$ cat src/rtl/controlador_voltas_if.sv
// rtl/controlador_voltas_if.sv - lap memory port between the lap controller (master) and the lap RAM (slave)
interface controlador_voltas_if #(
  parameter int ADDR_W = 2,
  parameter int DATA_W = 16
);
  logic              mem_we;
  logic [ADDR_W-1:0] mem_addr;
  logic [DATA_W-1:0] mem_wdata;
  logic [DATA_W-1:0] mem_rdata;

  modport master (output mem_we, output mem_addr, output mem_wdata, input mem_rdata);
  modport slave  (input mem_we, input mem_addr, input mem_wdata, output mem_rdata);
endinterface

$ cat src/rtl/controlador_voltas.sv
// rtl/controlador_voltas.sv - lap memory controller: capture, recall, clear and timed auto-scan of stored laps
module controlador_voltas #(
  parameter int ADDR_W     = 2,
  parameter int DATA_W     = 16,
  parameter int SCAN_TICKS = 100
) (
  input  logic                CLOCK_50,
  input  logic                KEY_RESET,
  input  logic                write_req,
  input  logic                read_req,
  input  logic                clear_req,
  input  logic                scan_en,
  input  logic                tick_100hz,
  input  logic [DATA_W-1:0]   tempo_atual,
  controlador_voltas_if.master mem,
  output logic [DATA_W-1:0]   lap_data,
  output logic [ADDR_W-1:0]   lap_index,
  output logic [ADDR_W:0]     lap_count,
  output logic                empty,
  output logic                full,
  output logic                lap_valid,
  output logic                overflow
);
  localparam int                DEPTH     = 1 << ADDR_W;
  localparam int                TICK_W    = $clog2(SCAN_TICKS) + 1;
  localparam logic [ADDR_W:0]   DEPTH_C   = (ADDR_W+1)'(DEPTH);
  localparam logic [TICK_W-1:0] TICK_LAST = TICK_W'(SCAN_TICKS - 1);

  typedef enum logic [1:0] {IDLE, WRITE, RD_ADDR, RD_CAP} state_t;

  state_t            state_q;
  logic              mem_we_q;
  logic [ADDR_W-1:0] mem_addr_q;
  logic [DATA_W-1:0] mem_wdata_q;
  logic [DATA_W-1:0] lap_data_q;
  logic [ADDR_W-1:0] lap_index_q;
  logic [ADDR_W-1:0] rd_idx_q;
  logic [ADDR_W:0]   lap_count_q;
  logic              lap_valid_q;
  logic              overflow_q;
  logic              wr_pend_q;
  logic              rd_pend_q;
  logic              scan_pend_q;
  logic [TICK_W-1:0] tick_cnt_q;

  logic              is_empty;
  logic              is_full;
  logic              scan_active;
  logic              scan_req;
  logic              wr_any;
  logic              rd_any;
  logic              scan_any;
  logic [ADDR_W-1:0] rd_idx_d;
  logic [TICK_W-1:0] tick_cnt_d;

  assign is_empty    = (lap_count_q == '0);
  assign is_full     = (lap_count_q == DEPTH_C);
  assign scan_active = scan_en && !is_empty;
  assign scan_req    = scan_active && tick_100hz && (tick_cnt_q == TICK_LAST);

  // A request that is not serviced this cycle falls through into its pending flag.
  assign wr_any   = write_req | wr_pend_q;
  assign rd_any   = read_req  | rd_pend_q;
  assign scan_any = scan_req  | scan_pend_q;

  assign rd_idx_d = (({1'b0, rd_idx_q} + 1'b1) == lap_count_q) ? '0 : rd_idx_q + 1'b1;

  always_comb begin
    tick_cnt_d = tick_cnt_q;
    if (!scan_active) begin
      tick_cnt_d = '0;
    end else if (tick_100hz) begin
      tick_cnt_d = scan_req ? '0 : tick_cnt_q + 1'b1;
    end
  end

  always_ff @(posedge CLOCK_50 or negedge KEY_RESET) begin
    if (!KEY_RESET) begin
      state_q     <= IDLE;
      mem_we_q    <= 1'b0;
      mem_addr_q  <= '0;
      mem_wdata_q <= '0;
      lap_data_q  <= '0;
      lap_index_q <= '0;
      rd_idx_q    <= '0;
      lap_count_q <= '0;
      lap_valid_q <= 1'b0;
      overflow_q  <= 1'b0;
      wr_pend_q   <= 1'b0;
      rd_pend_q   <= 1'b0;
      scan_pend_q <= 1'b0;
      tick_cnt_q  <= '0;
    end else begin
      mem_we_q    <= 1'b0;
      lap_valid_q <= 1'b0;
      overflow_q  <= 1'b0;
      wr_pend_q   <= wr_any;
      rd_pend_q   <= rd_any;
      scan_pend_q <= scan_any;
      tick_cnt_q  <= tick_cnt_d;

      if (clear_req) begin
        // Memory words stay in place; dropping the count makes them unreachable.
        state_q     <= IDLE;
        lap_count_q <= '0;
        rd_idx_q    <= '0;
        lap_data_q  <= '0;
        lap_index_q <= '0;
        tick_cnt_q  <= '0;
        wr_pend_q   <= 1'b0;
        rd_pend_q   <= 1'b0;
        scan_pend_q <= 1'b0;
      end else begin
        case (state_q)
          IDLE: begin
            if (wr_any) begin
              wr_pend_q <= 1'b0;
              if (is_full) begin
                overflow_q <= 1'b1;
              end else begin
                state_q     <= WRITE;
                mem_we_q    <= 1'b1;
                mem_addr_q  <= lap_count_q[ADDR_W-1:0];
                mem_wdata_q <= tempo_atual;
              end
            end else if (rd_any) begin
              rd_pend_q <= 1'b0;
              if (!is_empty) begin
                state_q    <= RD_ADDR;
                mem_addr_q <= rd_idx_q;
              end
            end else if (scan_any) begin
              scan_pend_q <= 1'b0;
              if (!is_empty) begin
                state_q    <= RD_ADDR;
                mem_addr_q <= rd_idx_q;
              end
            end
          end
          WRITE: begin
            lap_count_q <= lap_count_q + 1'b1;
            state_q     <= IDLE;
          end
          RD_ADDR: begin
            state_q <= RD_CAP;
          end
          RD_CAP: begin
            lap_data_q  <= mem.mem_rdata;
            lap_index_q <= rd_idx_q;
            rd_idx_q    <= rd_idx_d;
            lap_valid_q <= 1'b1;
            state_q     <= IDLE;
          end
          default: state_q <= IDLE;
        endcase
      end
    end
  end

  assign mem.mem_we    = mem_we_q;
  assign mem.mem_addr  = mem_addr_q;
  assign mem.mem_wdata = mem_wdata_q;
  assign lap_data      = lap_data_q;
  assign lap_index     = lap_index_q;
  assign lap_count     = lap_count_q;
  assign empty         = is_empty;
  assign full          = is_full;
  assign lap_valid     = lap_valid_q;
  assign overflow      = overflow_q;
endmodule

$ cat src/flat_wrapper.sv
// flat-port wrapper written by rule: the top's interface ports become plain ports
module controlador_voltas_flat 
#(
  parameter int ADDR_W     = 2,
  parameter int DATA_W     = 16,
  parameter int SCAN_TICKS = 100
)
  (CLOCK_50, KEY_RESET, write_req, read_req, clear_req, scan_en, tick_100hz, tempo_atual, lap_data, lap_index, lap_count, empty, full, lap_valid, overflow, mem_mem_we, mem_mem_addr, mem_mem_wdata, mem_mem_rdata);
  controlador_voltas_if #(.ADDR_W(ADDR_W), .DATA_W(DATA_W)) mem_i ();
  input  logic CLOCK_50;
  input  logic KEY_RESET;
  input  logic write_req;
  input  logic read_req;
  input  logic clear_req;
  input  logic scan_en;
  input  logic tick_100hz;
  input  logic [DATA_W-1:0] tempo_atual;
  output logic [DATA_W-1:0] lap_data;
  output logic [ADDR_W-1:0] lap_index;
  output logic [ADDR_W:0] lap_count;
  output logic empty;
  output logic full;
  output logic lap_valid;
  output logic overflow;
  output wire logic [$bits(mem_i.mem_we)-1:0] mem_mem_we;
  output wire logic [$bits(mem_i.mem_addr)-1:0] mem_mem_addr;
  output wire logic [$bits(mem_i.mem_wdata)-1:0] mem_mem_wdata;
  input wire logic [$bits(mem_i.mem_rdata)-1:0] mem_mem_rdata;
  assign mem_mem_we = mem_i.mem_we;
  assign mem_mem_addr = mem_i.mem_addr;
  assign mem_mem_wdata = mem_i.mem_wdata;
  assign mem_i.mem_rdata = mem_mem_rdata;
  controlador_voltas #(.ADDR_W(ADDR_W), .DATA_W(DATA_W), .SCAN_TICKS(SCAN_TICKS)) u_core (.CLOCK_50(CLOCK_50), .KEY_RESET(KEY_RESET), .write_req(write_req), .read_req(read_req), .clear_req(clear_req), .scan_en(scan_en), .tick_100hz(tick_100hz), .tempo_atual(tempo_atual), .mem(mem_i), .lap_data(lap_data), .lap_index(lap_index), .lap_count(lap_count), .empty(empty), .full(full), .lap_valid(lap_valid), .overflow(overflow));
endmodule
$ cat config.mk
export PLATFORM = ihp-sg13g2
export DESIGN_NAME = controlador_voltas_flat
export DESIGN_NICKNAME = d
export VERILOG_FILES = /design/src/rtl/controlador_voltas_if.sv /design/src/rtl/controlador_voltas.sv /design/src/flat_wrapper.sv
export SDC_FILE = /design/constraint.sdc
export NUM_CORES = 1
export LEC_CHECK = 0
export ABC_AREA = 1
export ABC_CLOCK_PERIOD_IN_PS = 2500
export BUFFER_PORTS_ARGS = -buffer_cell sg13g2_buf_4
export CAP_MARGIN = 20
export CORE_MARGIN = 22
export CORE_UTILIZATION = 45
export CTS_CLUSTER_DIAMETER = 100
export DETAILED_ROUTE_END_ITERATION = 10
export PLACE_DENSITY = 0.72
export SLEW_MARGIN = 25
export SYNTH_ARGS = -nofsm -noshare
export SYNTH_HDL_FRONTEND = slang
export SYNTH_SLANG_ARGS = --single-unit
$ cat constraint.sdc
create_clock -name CLOCK_50 -period 2.5 [get_ports CLOCK_50]
set_clock_uncertainty 0.2 [all_clocks]
set_input_delay 0.375 -clock CLOCK_50 [delete_from_list [all_inputs] [get_ports CLOCK_50]]
set_output_delay 0.375 -clock CLOCK_50 [all_outputs]
set_load 0.01 [all_outputs]
* After elaboration in Yosys (flattened, before gate mapping)
Index checks and enable logic that the tools add are counted.
** Word-level totals
- Word-level logic and storage cells :: 90
- Register bits after elaboration :: 57
- Output and inout bits :: 44
- Input port bits :: 39
** Operators by class
- Multiplexer cells :: 44
- Add/sub/neg operators :: 4
- Eq/ne operators :: 10
- Reductions and logical operators :: 13
- Bitwise logic cells :: 5
** Operators by type and width (number)
- $mux 16 :: 2
- $mux 2 :: 16
- $mux 8 :: 4
- $mux 1 :: 19
- $add 8x1->8 const B :: 1
- $eq 8x7->1 const B :: 1
- $reduce_and 4->1 :: 2
- $mux 3 :: 2
- $pmux 2 s3 :: 1
- $ne 5x2->1 const B :: 1
- $eq 2x2->1 const B :: 2
- $ne 4x4->1 const B :: 1
- $reduce_bool 2->1 :: 2
- $add 2x1->3 const B :: 1
- $add 3x1->3 const B :: 1
- $eq 3x3->1 :: 1
- $eq 3x3->1 const B :: 1
- $logic_and 1x1->1 :: 3
- $logic_not 3->1 :: 1
- $ne 3x3->1 const B :: 1
- $or 1x1->1 :: 3
- $reduce_bool 3->1 :: 1
- $add 2x1->2 const B :: 1
- $eq 2x1->1 const B :: 1
- other kinds (6) :: 7

* Logic depth before layout (Yosys ltp)
Gate-level depths: netlist of the first run.
- Word-level depth :: 11
- Gate-level depth with buffers :: 11
- Gate-level depth less buffers :: 11

* Worst setup path after synthesis of the first run
Ideal clock, no wire load.
- Path kind :: input port to flip-flop
- Start point :: in clear_req
- End point :: reg u_core.mem_wdata_q[10] (netlist: u_core.mem.mem_wdata[10])
- Path buffers :: 2
- Setup slack :: 1.184 ns
- Data arrival time :: 0.997 ns
- Stages on the path :: 9
- Data required time :: 2.182 ns
- Library setup time :: 0.118 ns
- Path through :: nor2_2 -> inv_2 -> nor2_2 -> inv_2 -> nor2_2 -> nand2_2 -> buf_8 -> buf_16 -> mux2_1
** On the way
- Longest elaborated chain between the ends :: 2
** Ends and longest elaborated chain
- start: declaration :: line flat_wrapper.sv:14 : input logic clear_req;
- $not 1->1 (no source line)
- $reduce_and 4->1 (no source line)
- end signal: assignment :: line controlador_voltas.sv:124 : mem_wdata_q <= tempo_atual;
- end: declaration :: line controlador_voltas.sv:34 : logic [DATA_W-1:0] mem_wdata_q;
Every way passes these cells.
A chain may end at the register's enable or synchronous reset.

* Worst setup path after layout of the first run
- Start point :: in clear_req
- End point :: reg u_core.mem_wdata_q[14] (netlist: u_core.mem.mem_wdata[14])
The elaborated chain is that of the path after synthesis.

==> results of run 1 <==
==> metal layers <==
layer	global-route usage, %	vias to the layer above	part of all wire (%)
Metal4	0	0	0.77
Metal1	-	1104	-
Metal3	10.1	20	47
Metal2	14.8	873	52
Metal5	0	-	0
==> cells in the mapped netlist, drive strengths merged <==
master,instances
inv,47
nand4,4
mux2,16
buf,5
nand2b,1
nor3,7
a221oi,1
nand2,45
xnor2,3
o21ai,29
nand3,6
nor2,23
nor4,1
dfrbpq,57
a21oi,11
nor2b,2
==> per-stage QoR <==
stage	power (mW)	cell area [um^2]	instances
detailed placement	1.88	5830	352
CTS	2.64	6260	376
global placement	1.87	5830	352
finish	2.62	6310	379
floorplan	1.66	4600	258
global route	2.73	6310	379
==> layout make-up <==
type / instances / share of cell area, %
flip-flops and latches: 57 / 44.3
clock inverters: 7 / 0.604
multi-input cells: 149 / 23.1
repair buffers: 102 / 21.6
clock buffers: 17 / 6.21
inverters: 47 / 4.17
==> report_power, final <==
part / switching (mW) / total, mW / internal, mW
Sequential: 0.0653 / 1.48 / 1.41
Combinational: 0.166 / 0.388 / 0.223
Clock: 0.267 / 0.756 / 0.489
==> cell families after synthesis <==
| group | synth area share (%) |
|---|---|
| mux | 6.30 |
| buf+inv | 7.68 |
| simple gates | 16.2 |
| xor+xnor | 0.946 |
| compound gates | 8.20 |
| flops | 60.6 |
==> state kept, by name, indices dropped and copies added (netlist names) <==
register,cells
u_core.lap_data,16
u_core.mem.mem_wdata,16
u_core.tick_cnt_q,8
u_core.lap_count,3
u_core.lap_index,2
u_core.mem.mem_addr,2
u_core.rd_idx_q,2
u_core.state_q,2
u_core.lap_valid,1
u_core.mem.mem_we,1
u_core.overflow,1
u_core.rd_pend_q,1
u_core.scan_pend_q,1
u_core.wr_pend_q,1
==> worst reg2reg max path: cells and delay by family, from the launching register on <==
family / cells / stage delay (ns)
AND/OR/NAND/NOR: 3 / 0.32
multiplexers: 1 / 0.20
flip-flops: 1 / 0.24
buffers and inverters: 3 / 0.37
==> path summary, 6_finish.rpt <==
path                                        startpoint                  endpoint  slack, ns  depth (start not counted)
worst min-delay path                 mem_mem_rdata[13]       u_core.lap_data[13]       0.01                          3
worst max register to register     u_core.lap_count[0]  u_core.mem.mem_wdata[14]       1.06                          7
worst max-delay path                         clear_req  u_core.mem.mem_wdata[14]       0.85                         10
min in group asynchronous                    KEY_RESET       u_core.lap_data[15]       0.05                          1
worst min register to register  u_core.mem.mem_addr[0]    u_core.mem.mem_addr[0]       0.09                          2
max in group asynchronous                    KEY_RESET      u_core.tick_cnt_q[5]       1.52                          3
==> repair_timing <==
item,4_1_cts,5_1_grt
setup buffers,0,0
resized for setup,0,0
hold buffers,0,3
endpoints found under the hold margin,0,3
setup endpoints to repair,0,0
==> metrics.yaml, run 1 <==
outcome:
  outcome: "complete, but fails checks"
  violations: "max-fanout violations"
pwr:
  powerDensity_mw_per_mm2: 416
  ir_drop_v: 0.00419
  power_leakage_nw: 274
cells_and_area:
  layout_common_cells: "buf_4 (83), dfrbpq_1 (57), inv_1 (50), nand2_1 (41), o21ai_1 (29)"
  antennaDiodeCount: 0
  drive_gt1_share_pct: 30.6
  layout.nets: 413
  syn_to_final_growth_pct: 37.0
  regArea_mm2: 0.00279
  multi_input_area_mm2: 0.00146
  num-fill-cells: 497
  fin_util_pct: 63.7
  mostFrequentLayoutCell: "buf_4"
route:
  finalWirelength_um: 9010
  drc: 0
  via_per_inst: 5.27
  ant_nets: 0
  wl_metal4_um: 69
  wl_metal3_um: 4240
  metal2Wirelength_um: 4700
  first_iter_violations: 73
  wl_per_cell_um: 23.8
  drt_pre_antenna_iters: 4
  vias: 1997
critical_path:
  cp-end-kind: "flip-flop"
  worstSetupPathType: "input pin to flip-flop"
  cp.required_ns: 2.51
  startpoint_type: "input pin"
  slowest_delay_ns: 0.36
  arrival_ns: 1.66
  cp_num_buf_inv: 5
  cp_common_cell: "nor2_2"
  cpMaxStageDelayCell: "dlygate4sd3_1"
  path_max_fanout: 8
  crit_family: "buffers and inverters"
  crit_chain: "dlygate4sd3_1 -> buf_4 -> nor2_2 -> inv_2 -> nor2_2 -> inv_2 -> nor2_2 -> nand2_2 -> buf_1 -> mux2_1"
synthesis:
  synth_fp_nets: 297
  yosys.area.top_type: "dfrbpq_1"
  synth_area_leaders: "dfrbpq_1 (61%), nand2_1 (6.5%), mux2_1 (6.3%), o21ai_1 (5.7%), inv_1 (5.1%)"
  synthDistinctLibCells: 21
  yosysTopAreaCellShare_pct: 60.6
  ys_warn_count: 1
  seq_area_frac_synth_pct: 60.6
  avgSynthCellArea_um2: 17.8
  syn_area_mm2: 0.00460
  synthCells: 258
  ys_ff_latch: 57
timing:
  setup_viol: 0
  post-route-period-util_pct: 66.1
  worst_slack_ns: 0.847
  hold_viol: 0
  final.min_clock_period_ns: 1.65
  slew_headroom_pct: 91.0
  rsz0062_at_grt: "false"
  hold_ws_ns: 0.0138
  fin_tns_setup_ns: 0
  worst_pin_slew_ns: 0.226
  max_freq_mhz: 605
  drv_fanout: 1
  slew_violations: 0
placement:
  hpwlAfterDp_um: 7270
  io_buffers: 82
  place_ws_ns: 0.896
  finalWeightedCongestion: 0.549
floorplan:
  initial_core_util_pct: 46.5
  die_h_um: 145
  die_w_um: 145
  tap-cell-count: 0
  io_pins: 83
  dieArea_mm2: 0.0211
  fp.coreArea_mm2: 0.00991
  num_rows: 26
global_routing:
  antenna_found_initial: 0
  grt_max_degree: 17
  grt_util_all_layers_pct: 6.10
  overflow: 0
  grt_pass1_wl_um: 14100
  grt_pass1_vias: 2141
hold_path:
  hold_class: "input pin to flip-flop"
cts:
  cts_buffers: 17
  clock_sinks: 57
  cts.clk_slew.worst_paths_ns: 0.03
  tritoncts: "built"
  clock_latency_ns: 0.32
  clk_path_buf_depth: 2
  htree_levels: 4
  cts_root_buf: "buf_4"
run:
  cap_violations: 0
(Power assumes the default switching activity.)
==> run 2: changes to the inputs <==
ABC_AREA = 0   (was 1)
ABC_CLOCK_PERIOD_IN_PS = 1700   (was 2500)
PLACE_DENSITY = 0.73   (was 0.72)
clock period = 1.7 ns   (was 2.5 ns; I/O delays follow)
==> run 2 against run 1 <==
Net effect:
- the run still ends with max-fanout violations unresolved
- sequential share of layout area down 2.6 points
- clock-buffer cell count unchanged
- setup slack worse by 0.61 ns
- via count down 1.7%
- global-route usage up 0.59 points
- clock power up 47%
==> metrics.yaml, run 2 <==
floorplan:
  die_w_um: 143  # was 145 um
  io_pins: 83  # unchanged
  fp.coreArea_mm2: 0.00972  # was 0.00991 mm^2
  tap-cell-count: 0  # unchanged
  num_rows: 26  # unchanged
  dieArea_mm2: 0.0204  # was 0.0211 mm^2
  die_h_um: 143  # was 145 um
  initial_core_util_pct: 45.4  # was 46.5%
timing:
  fin_tns_setup_ns: 0  # unchanged
  setup_viol: 0  # unchanged
  hold_ws_ns: 0.0837  # was 0.0138 ns
  post-route-period-util_pct: 85.8
  rsz0062_at_grt: "false"  # unchanged
  worst_pin_slew_ns: 0.409  # was 0.226 ns
  slew_violations: 0  # unchanged
  worst_slack_ns: 0.241  # was 0.847 ns
  drv_fanout: 1  # unchanged
  final.min_clock_period_ns: 1.46
  slew_headroom_pct: 83.7  # was 91.0%
  max_freq_mhz: 685
  hold_viol: 0  # unchanged
critical_path:
  path_max_fanout: 8  # unchanged
  crit_chain: "nor2_1 -> and2_2 -> nor2_2 -> nand2_1 -> buf_1 -> mux2_1"  # was dlygate4sd3_1 -> buf_4 -> nor2_2 -> inv_2 -> nor2_2 -> inv_2 -> nor2_2 -> nand2_2 -> buf_1 -> mux2_1
  cp.required_ns: 1.71  # was 2.51 ns
  slowest_delay_ns: 0.27  # was 0.36 ns
  cpMaxStageDelayCell: "dfrbpq_1"  # was dlygate4sd3_1
  worstReg2RegStart: "u_core.lap_count[0]"  # unchanged
  startpoint_type: "flip-flop"  # was input pin
  cp_num_buf_inv: 1  # was 5
  worstSetupPathType: "flip-flop to flip-flop"  # was input pin to flip-flop
  arrival_ns: 1.47  # was 1.66 ns
  cp-end-kind: "flip-flop"  # unchanged
  critPathLaunch: "u_core.lap_count[0]"  # was clear_req
  crit_family: "simple AND/OR/NAND/NOR gates"  # was buffers and inverters
synthesis:
  ys_warn_count: 1  # unchanged
  synthCells: 211  # was 258
  synth.most_common_cell: "dfrbpq_1"  # unchanged
  synth_fp_nets: 250  # was 297
  syn_area_mm2: 0.00441  # was 0.00460 mm^2
  yosys_most_used_dff: "dfrbpq_1"  # unchanged
  seq_area_frac_synth_pct: 63.4  # was 60.6%
  synthTopCellsByCount: "dfrbpq_1 (57), inv_1 (22), mux2_1 (21), nor2_1 (20), a22oi_1 (17)"  # was dfrbpq_1 (57), inv_1 (43), nand2_1 (41), o21ai_1 (29), mux2_1 (16)
  ys_ff_latch: 57  # unchanged
  yosys.area.top_type: "dfrbpq_1"  # unchanged
  synth_area_leaders: "dfrbpq_1 (63%), mux2_1 (8.6%), a22oi_1 (4.2%), nor2_1 (3.3%), inv_1 (2.7%)"  # was dfrbpq_1 (61%), nand2_1 (6.5%), mux2_1 (6.3%), o21ai_1 (5.7%), inv_1 (5.1%)
  avgSynthCellArea_um2: 20.9  # was 17.8 um^2
  synthDistinctLibCells: 26  # was 21
  yosysTopAreaCellShare_pct: 63.4  # was 60.6%
global_routing:
  grt_util_all_layers_pct: 6.69  # was 6.10%
  antenna_found_initial: 0  # unchanged
  grt_max_degree: 17  # unchanged
  grt_pass1_wl_um: 14300  # was 14100 um
  overflow: 0  # unchanged
  grt_pass1_vias: 2113  # was 2141
route:
  via_per_inst: 5.38  # was 5.27
  drc: 0  # unchanged
  drt_pre_antenna_iters: 4  # unchanged
  wl_metal3_um: 4230  # was 4240 um
  first_iter_violations: 105  # was 73
  wl_per_cell_um: 25.7  # was 23.8 um
  wl_metal4_um: 84  # was 69 um
  ant_nets: 0  # unchanged
  vias: 1964  # was 1997
  metal2Wirelength_um: 5060  # was 4700 um
  finalWirelength_um: 9370  # was 9010 um
cts:
  htree_levels: 4  # unchanged
  ctsResizeCount: 0  # unchanged
  cts_root_buf: "buf_4"  # unchanged
  postCtsHoldBufs: 37  # was 0
  tritoncts: "built"  # unchanged
  cts_buffers: 17  # unchanged
  clock_sinks: 57  # unchanged
  clk_path_buf_depth: 2  # unchanged
  postCtsSetupRepairBufs: 0  # unchanged
  clock_latency_ns: 0.33  # was 0.32 ns
  cts.clk_slew.worst_paths_ns: 0.03  # about the same
run:
  cap_violations: 0  # unchanged
placement:
  hpwlAfterDp_um: 6820  # was 7270 um
  finalWeightedCongestion: 0.547  # was 0.549
  postPlaceCellArea_mm2: 0.00566  # was 0.00583 mm^2
  place_ws_ns: 0.247  # was 0.896 ns
  io_buffers: 82  # unchanged
cells_and_area:
  drive_gt1_share_pct: 30.4  # was 30.6%
  regArea_mm2: 0.00279  # unchanged
  stdcell_area_mm2: 0.00670  # was 0.00631 mm^2
  layout_common_cells: "buf_4 (83), dfrbpq_1 (57), dlygate4sd3_1 (37), inv_1 (29), mux2_1 (21)"  # was buf_4 (83), dfrbpq_1 (57), inv_1 (50), nand2_1 (41), o21ai_1 (29)
  num-fill-cells: 430  # was 497
  layout.nets: 399  # was 413
  mostFrequentLayoutCell: "buf_4"  # unchanged
  syn_to_final_growth_pct: 52.0  # was 37.0%
  multi_input_area_mm2: 0.00142  # was 0.00146 mm^2
  antennaDiodeCount: 0  # unchanged
hold_path:
  min_from: "scan_en"  # was mem_mem_rdata[13]
  hold_class: "input pin to flip-flop"  # unchanged
outcome:
  violations: "max-fanout violations"  # unchanged
  outcome: "complete, but fails checks"  # unchanged
pwr:
  power_leakage_nw: 254  # was 274 nW
  ir_drop_v: 0.00639  # was 0.00419 V
  powerDensity_mw_per_mm2: 533  # was 416 mW/mm^2
run 2: changes by cell type after synthesis, sizes merged, moves of 4 or more:
cell / before / now
a21oi: 11 / 6
a22oi: 0 / 17
inv: 47 / 22
mux2: 16 / 21
nand2: 45 / 8
nand3: 6 / 2
nor3: 7 / 13
o21ai: 29 / 4
xor2: 0 / 7
run 2: area by class of cell:
class | count | share of cell area (%)
Timing Repair Buffer | 138 | 28.9
Inverter | 22 | 1.79
Sequential cell | 57 | 41.7
Clock inverter | 7 | 0.569
Clock buffer | 17 | 5.85
Multi-Input combinational cell | 124 | 21.2
run 2: metal layers:
metal   up-vias  GRT usage [%]  share of wire, %
Metal1     1062              -                 -
Metal2      888           16.6                54
Metal3       14           10.8                45
Metal4        0         0.0705              0.90
Metal5        -              0                 0
run 2: per-stage QoR:
step / cells / power, mW / util (%)
after floorplan: 211 / 2.18 / -
after global placement: 304 / 2.42 / 58.3
after detailed placement: 304 / 2.42 / 58.3
after CTS: 365 / 3.59 / 68.9
after global routing: 365 / 3.69 / 68.9
final: 365 / 3.57 / 68.9
run 2: power by group:
group,total [mW],internal (mW),switching (mW)
logic,0.433,0.278,0.155
clock network,1.11,0.719,0.391
registers,2.03,1.97,0.0563
run 2: logic make-up (layout without fill, tap and decap cells):
kind of cell | Yosys count | count (layout) | share of synthesized area (%)
DFF | 57 | 57 | 63.4
xor gates and xnor gates | 13 | 13 | 4.28
and+or+nand+nor | 63 | 63 | 13.0
buffers and inverters | 30 | 184 | 4.49
AOI/OAI and AO/OA | 27 | 27 | 6.24
muxes | 21 | 21 | 8.65
run 2: worst paths after layout:
path	slack (ns)	cells after the start	endpoint
worst min register to register	0.10	2	u_core.lap_data[12]
worst max-delay path	0.24	6	u_core.mem.mem_wdata[3]
worst max register to register	0.24	6	u_core.mem.mem_wdata[3]
worst min-delay path	0.08	4	u_core.tick_cnt_q[3]
max in group asynchronous	0.54	4	u_core.tick_cnt_q[2]
min in group asynchronous	0.30	2	u_core.lap_data[0]
run 2: worst register-to-register path, stage delays in order (launching register included):
cell      delay, ns
dfrbpq_1       0.27
nor2_1         0.10
and2_2         0.12
nor2_2         0.08
nand2_1        0.20
buf_1          0.21
mux2_1         0.17
==> run 3: changes to the inputs <==
CORE_MARGIN = 20   (was 22)
==> run 3 against run 2 <==
Net effect:
- the run still ends with max-fanout violations unresolved
- clock-buffer cell count is the same
- critical path type unchanged
- largest cell class unchanged
- fmax shrank 2.1%
- via count grew 1.2%
- die area shrank 5.5%
- core utilization grew 3.2 points
- design area grew 0.16%
==> metrics.yaml, run 3 (same netlist as run 2, synthesis figures left out) <==
placement:
  postPlaceCellArea_mm2: 0.00569  # was 0.00566 mm^2
  io_buffers: 82  # unchanged
  finalWeightedCongestion: 0.525  # was 0.547
  hpwlAfterDp_um: 6890  # was 6820 um
  dp_cells: 307  # was 304
cts:
  clock_latency_ns: 0.34  # was 0.33 ns
  cts_buffers: 17  # unchanged
  cts.clk_slew.worst_paths_ns: 0.03  # about the same
  clk_path_buf_depth: 2  # unchanged
  postCtsSetupRepairBufs: 0  # unchanged
  htree_levels: 4  # unchanged
  clock_sinks: 57  # unchanged
  cts_root_buf: "buf_4"  # unchanged
  tritoncts: "built"  # unchanged
route:
  via_per_inst: 5.42  # was 5.38
  vias: 1988  # was 1964
  drc: 0  # unchanged
  first_iter_violations: 109  # was 105
  wl_per_cell_um: 27.1  # was 25.7 um
  metal2Wirelength_um: 6190  # was 5060 um
  wl_metal4_um: 193  # was 84 um
  finalWirelength_um: 9960  # was 9370 um
  drt_pre_antenna_iters: 4  # unchanged
  ant_nets: 0  # unchanged
  wl_metal3_um: 3580  # was 4230 um
critical_path:
  arrival_ns: 1.51  # was 1.47 ns
  crit_cells: 6  # unchanged
  worstSetupPathType: "flip-flop to flip-flop"  # unchanged
  reg2regPathDepth: 6  # unchanged
  cp-end-kind: "flip-flop"  # unchanged
  crit_chain: "nor2_1 -> and2_2 -> nor2_2 -> nand2_1 -> buf_1 -> mux2_1"  # unchanged
  cp_num_buf_inv: 1  # unchanged
  startpoint_type: "flip-flop"  # unchanged
  path_max_fanout: 8  # unchanged
  cp.required_ns: 1.72  # was 1.71 ns
  cpMaxStageDelayCell: "dfrbpq_1"  # unchanged
  slowest_delay_ns: 0.27  # about the same
  crit_family: "simple AND/OR/NAND/NOR gates"  # unchanged
outcome:
  violations: "max-fanout violations"  # unchanged
  outcome: "complete, but fails checks"  # unchanged
floorplan:
  die_h_um: 139  # was 143 um
  io_pins: 83  # unchanged
  num_rows: 25  # was 26
  initial_core_util_pct: 47.4  # was 45.4%
  die_w_um: 139  # was 143 um
  fp.coreArea_mm2: 0.00930  # was 0.00972 mm^2
  tap-cell-count: 0  # unchanged
  dieArea_mm2: 0.0193  # was 0.0204 mm^2
pwr:
  internal-power_mw: 2.97  # about the same
  comb_power_share_pct: 12.4  # was 12.1%
  ir_drop_v: 0.00339  # was 0.00639 V
  switchingPower_mw: 0.625  # was 0.602 mW
  switching_share_pct: 17.4  # was 16.9%
  powerDensity_mw_per_mm2: 536  # was 533 mW/mm^2
  power_frac_clock_pct: 31.2  # was 31.1%
  power_leakage_nw: 228  # was 254 nW
  seqPwrFrac_pct: 56.4  # was 56.8%
timing:
  fin_tns_setup_ns: 0  # unchanged
  final.min_clock_period_ns: 1.49  # was 1.46 ns
  worst_pin_slew_ns: 0.335  # was 0.409 ns
  slew_headroom_pct: 86.6  # was 83.7%
  hold_viol: 0  # unchanged
  rsz0062_at_grt: "false"  # unchanged
  post-route-period-util_pct: 87.7  # was 85.8%
  max_freq_mhz: 671  # was 685 MHz
  drv_fanout: 1  # unchanged
  slew_violations: 0  # unchanged
  setup_viol: 0  # unchanged
global_routing:
  grt_pass1_vias: 2051  # was 2113
  grt_max_degree: 17  # unchanged
  overflow: 0  # unchanged
  antenna_found_initial: 0  # unchanged
  grt_util_all_layers_pct: 7.29  # was 6.69%
  grt_pass1_wl_um: 15000  # was 14300 um
cells_and_area:
  layout_common_cells: "buf_4 (84), dfrbpq_1 (57), dlygate4sd3_1 (36), inv_1 (29), mux2_1 (21)"  # was buf_4 (83), dfrbpq_1 (57), dlygate4sd3_1 (37), inv_1 (29), mux2_1 (21)
  stdcell_area_mm2: 0.00671  # was 0.00670 mm^2
  antennaDiodeCount: 0  # unchanged
  syn_to_final_growth_pct: 52.2  # was 52.0%
  drive_gt1_share_pct: 30.2  # was 30.4%
  mostFrequentLayoutCell: "buf_4"  # unchanged
  layout.nets: 401  # was 399
  final_cell_count_no_fill: 367  # was 365
hold_path:
  hold_depth: 5  # was 4
  hold_class: "input pin to flip-flop"  # unchanged
run:
  cap_violations: 0  # unchanged
## run 3: changes by cell type in the layout (fill, tap and decap cells not counted)
cell           delta
buf_1             +3
buf_2             -1
buf_4             +1
dlygate4sd3_1     -1
## run 3: cell type report
type	count	area, um^2
flip-flops and latches	57	2790
fillers	392	2590
repair buffers	140	1950
multi-input cells	124	1420
clock buffers	17	392
inverters	22	120
clock inverters	7	38.1
## run 3: metal layers
metal,vias to the layer above,part of all wire (%),track usage [%]
Metal4,0,1.9,0.337
Metal2,895,62,20.9
Metal3,25,36,9.47
Metal5,-,0,0
Metal1,1068,-,-
## run 3: worst paths after layout
path                                      from                      end  slack (ns)
min in group asynchronous            KEY_RESET       u_core.lap_data[4]        0.28
hold / removal                       write_req        u_core.state_q[0]        0.03
max in group asynchronous            KEY_RESET     u_core.tick_cnt_q[3]        0.57
setup reg to reg           u_core.lap_count[0]  u_core.mem.mem_wdata[1]        0.21
setup / recovery           u_core.lap_count[0]  u_core.mem.mem_wdata[1]        0.21
hold reg to reg             u_core.lap_data[8]       u_core.lap_data[8]        0.10
## run 3: worst min-delay path: stages
cell    delay, ns
buf_4        0.06
nor2_2       0.07
nor2_2       0.05
nor2_1       0.06
nor3_1       0.04
## run 3: what timing repair did
item	CTS	global route
resized for setup	0	0
endpoints found under the hold margin	45	0
hold buffers	36	0
## run 3: per-stage QoR
stage                     setup WS, ns  hold WS [ns]  total power, mW  util, %
after floorplan                  0.399        0.0918             2.18        -
after global placement           0.258        0.0894             2.42     61.2
after detailed placement         0.203        0.0951             2.43     61.2
after CTS                        0.189        0.0288             3.60     72.1
after global routing             0.119        0.0524             3.71     72.1
final                            0.209        0.0317             3.59     72.1
## run 3: power groups by stage
stage	clock network [mW]	logic [mW]	registers (mW)
after floorplan	0	0.130	2.05
after global placement	0	0.385	2.04
after detailed placement	0	0.388	2.04
after CTS	1.13	0.444	2.02
after global routing	1.20	0.477	2.03
final	1.12	0.445	2.03
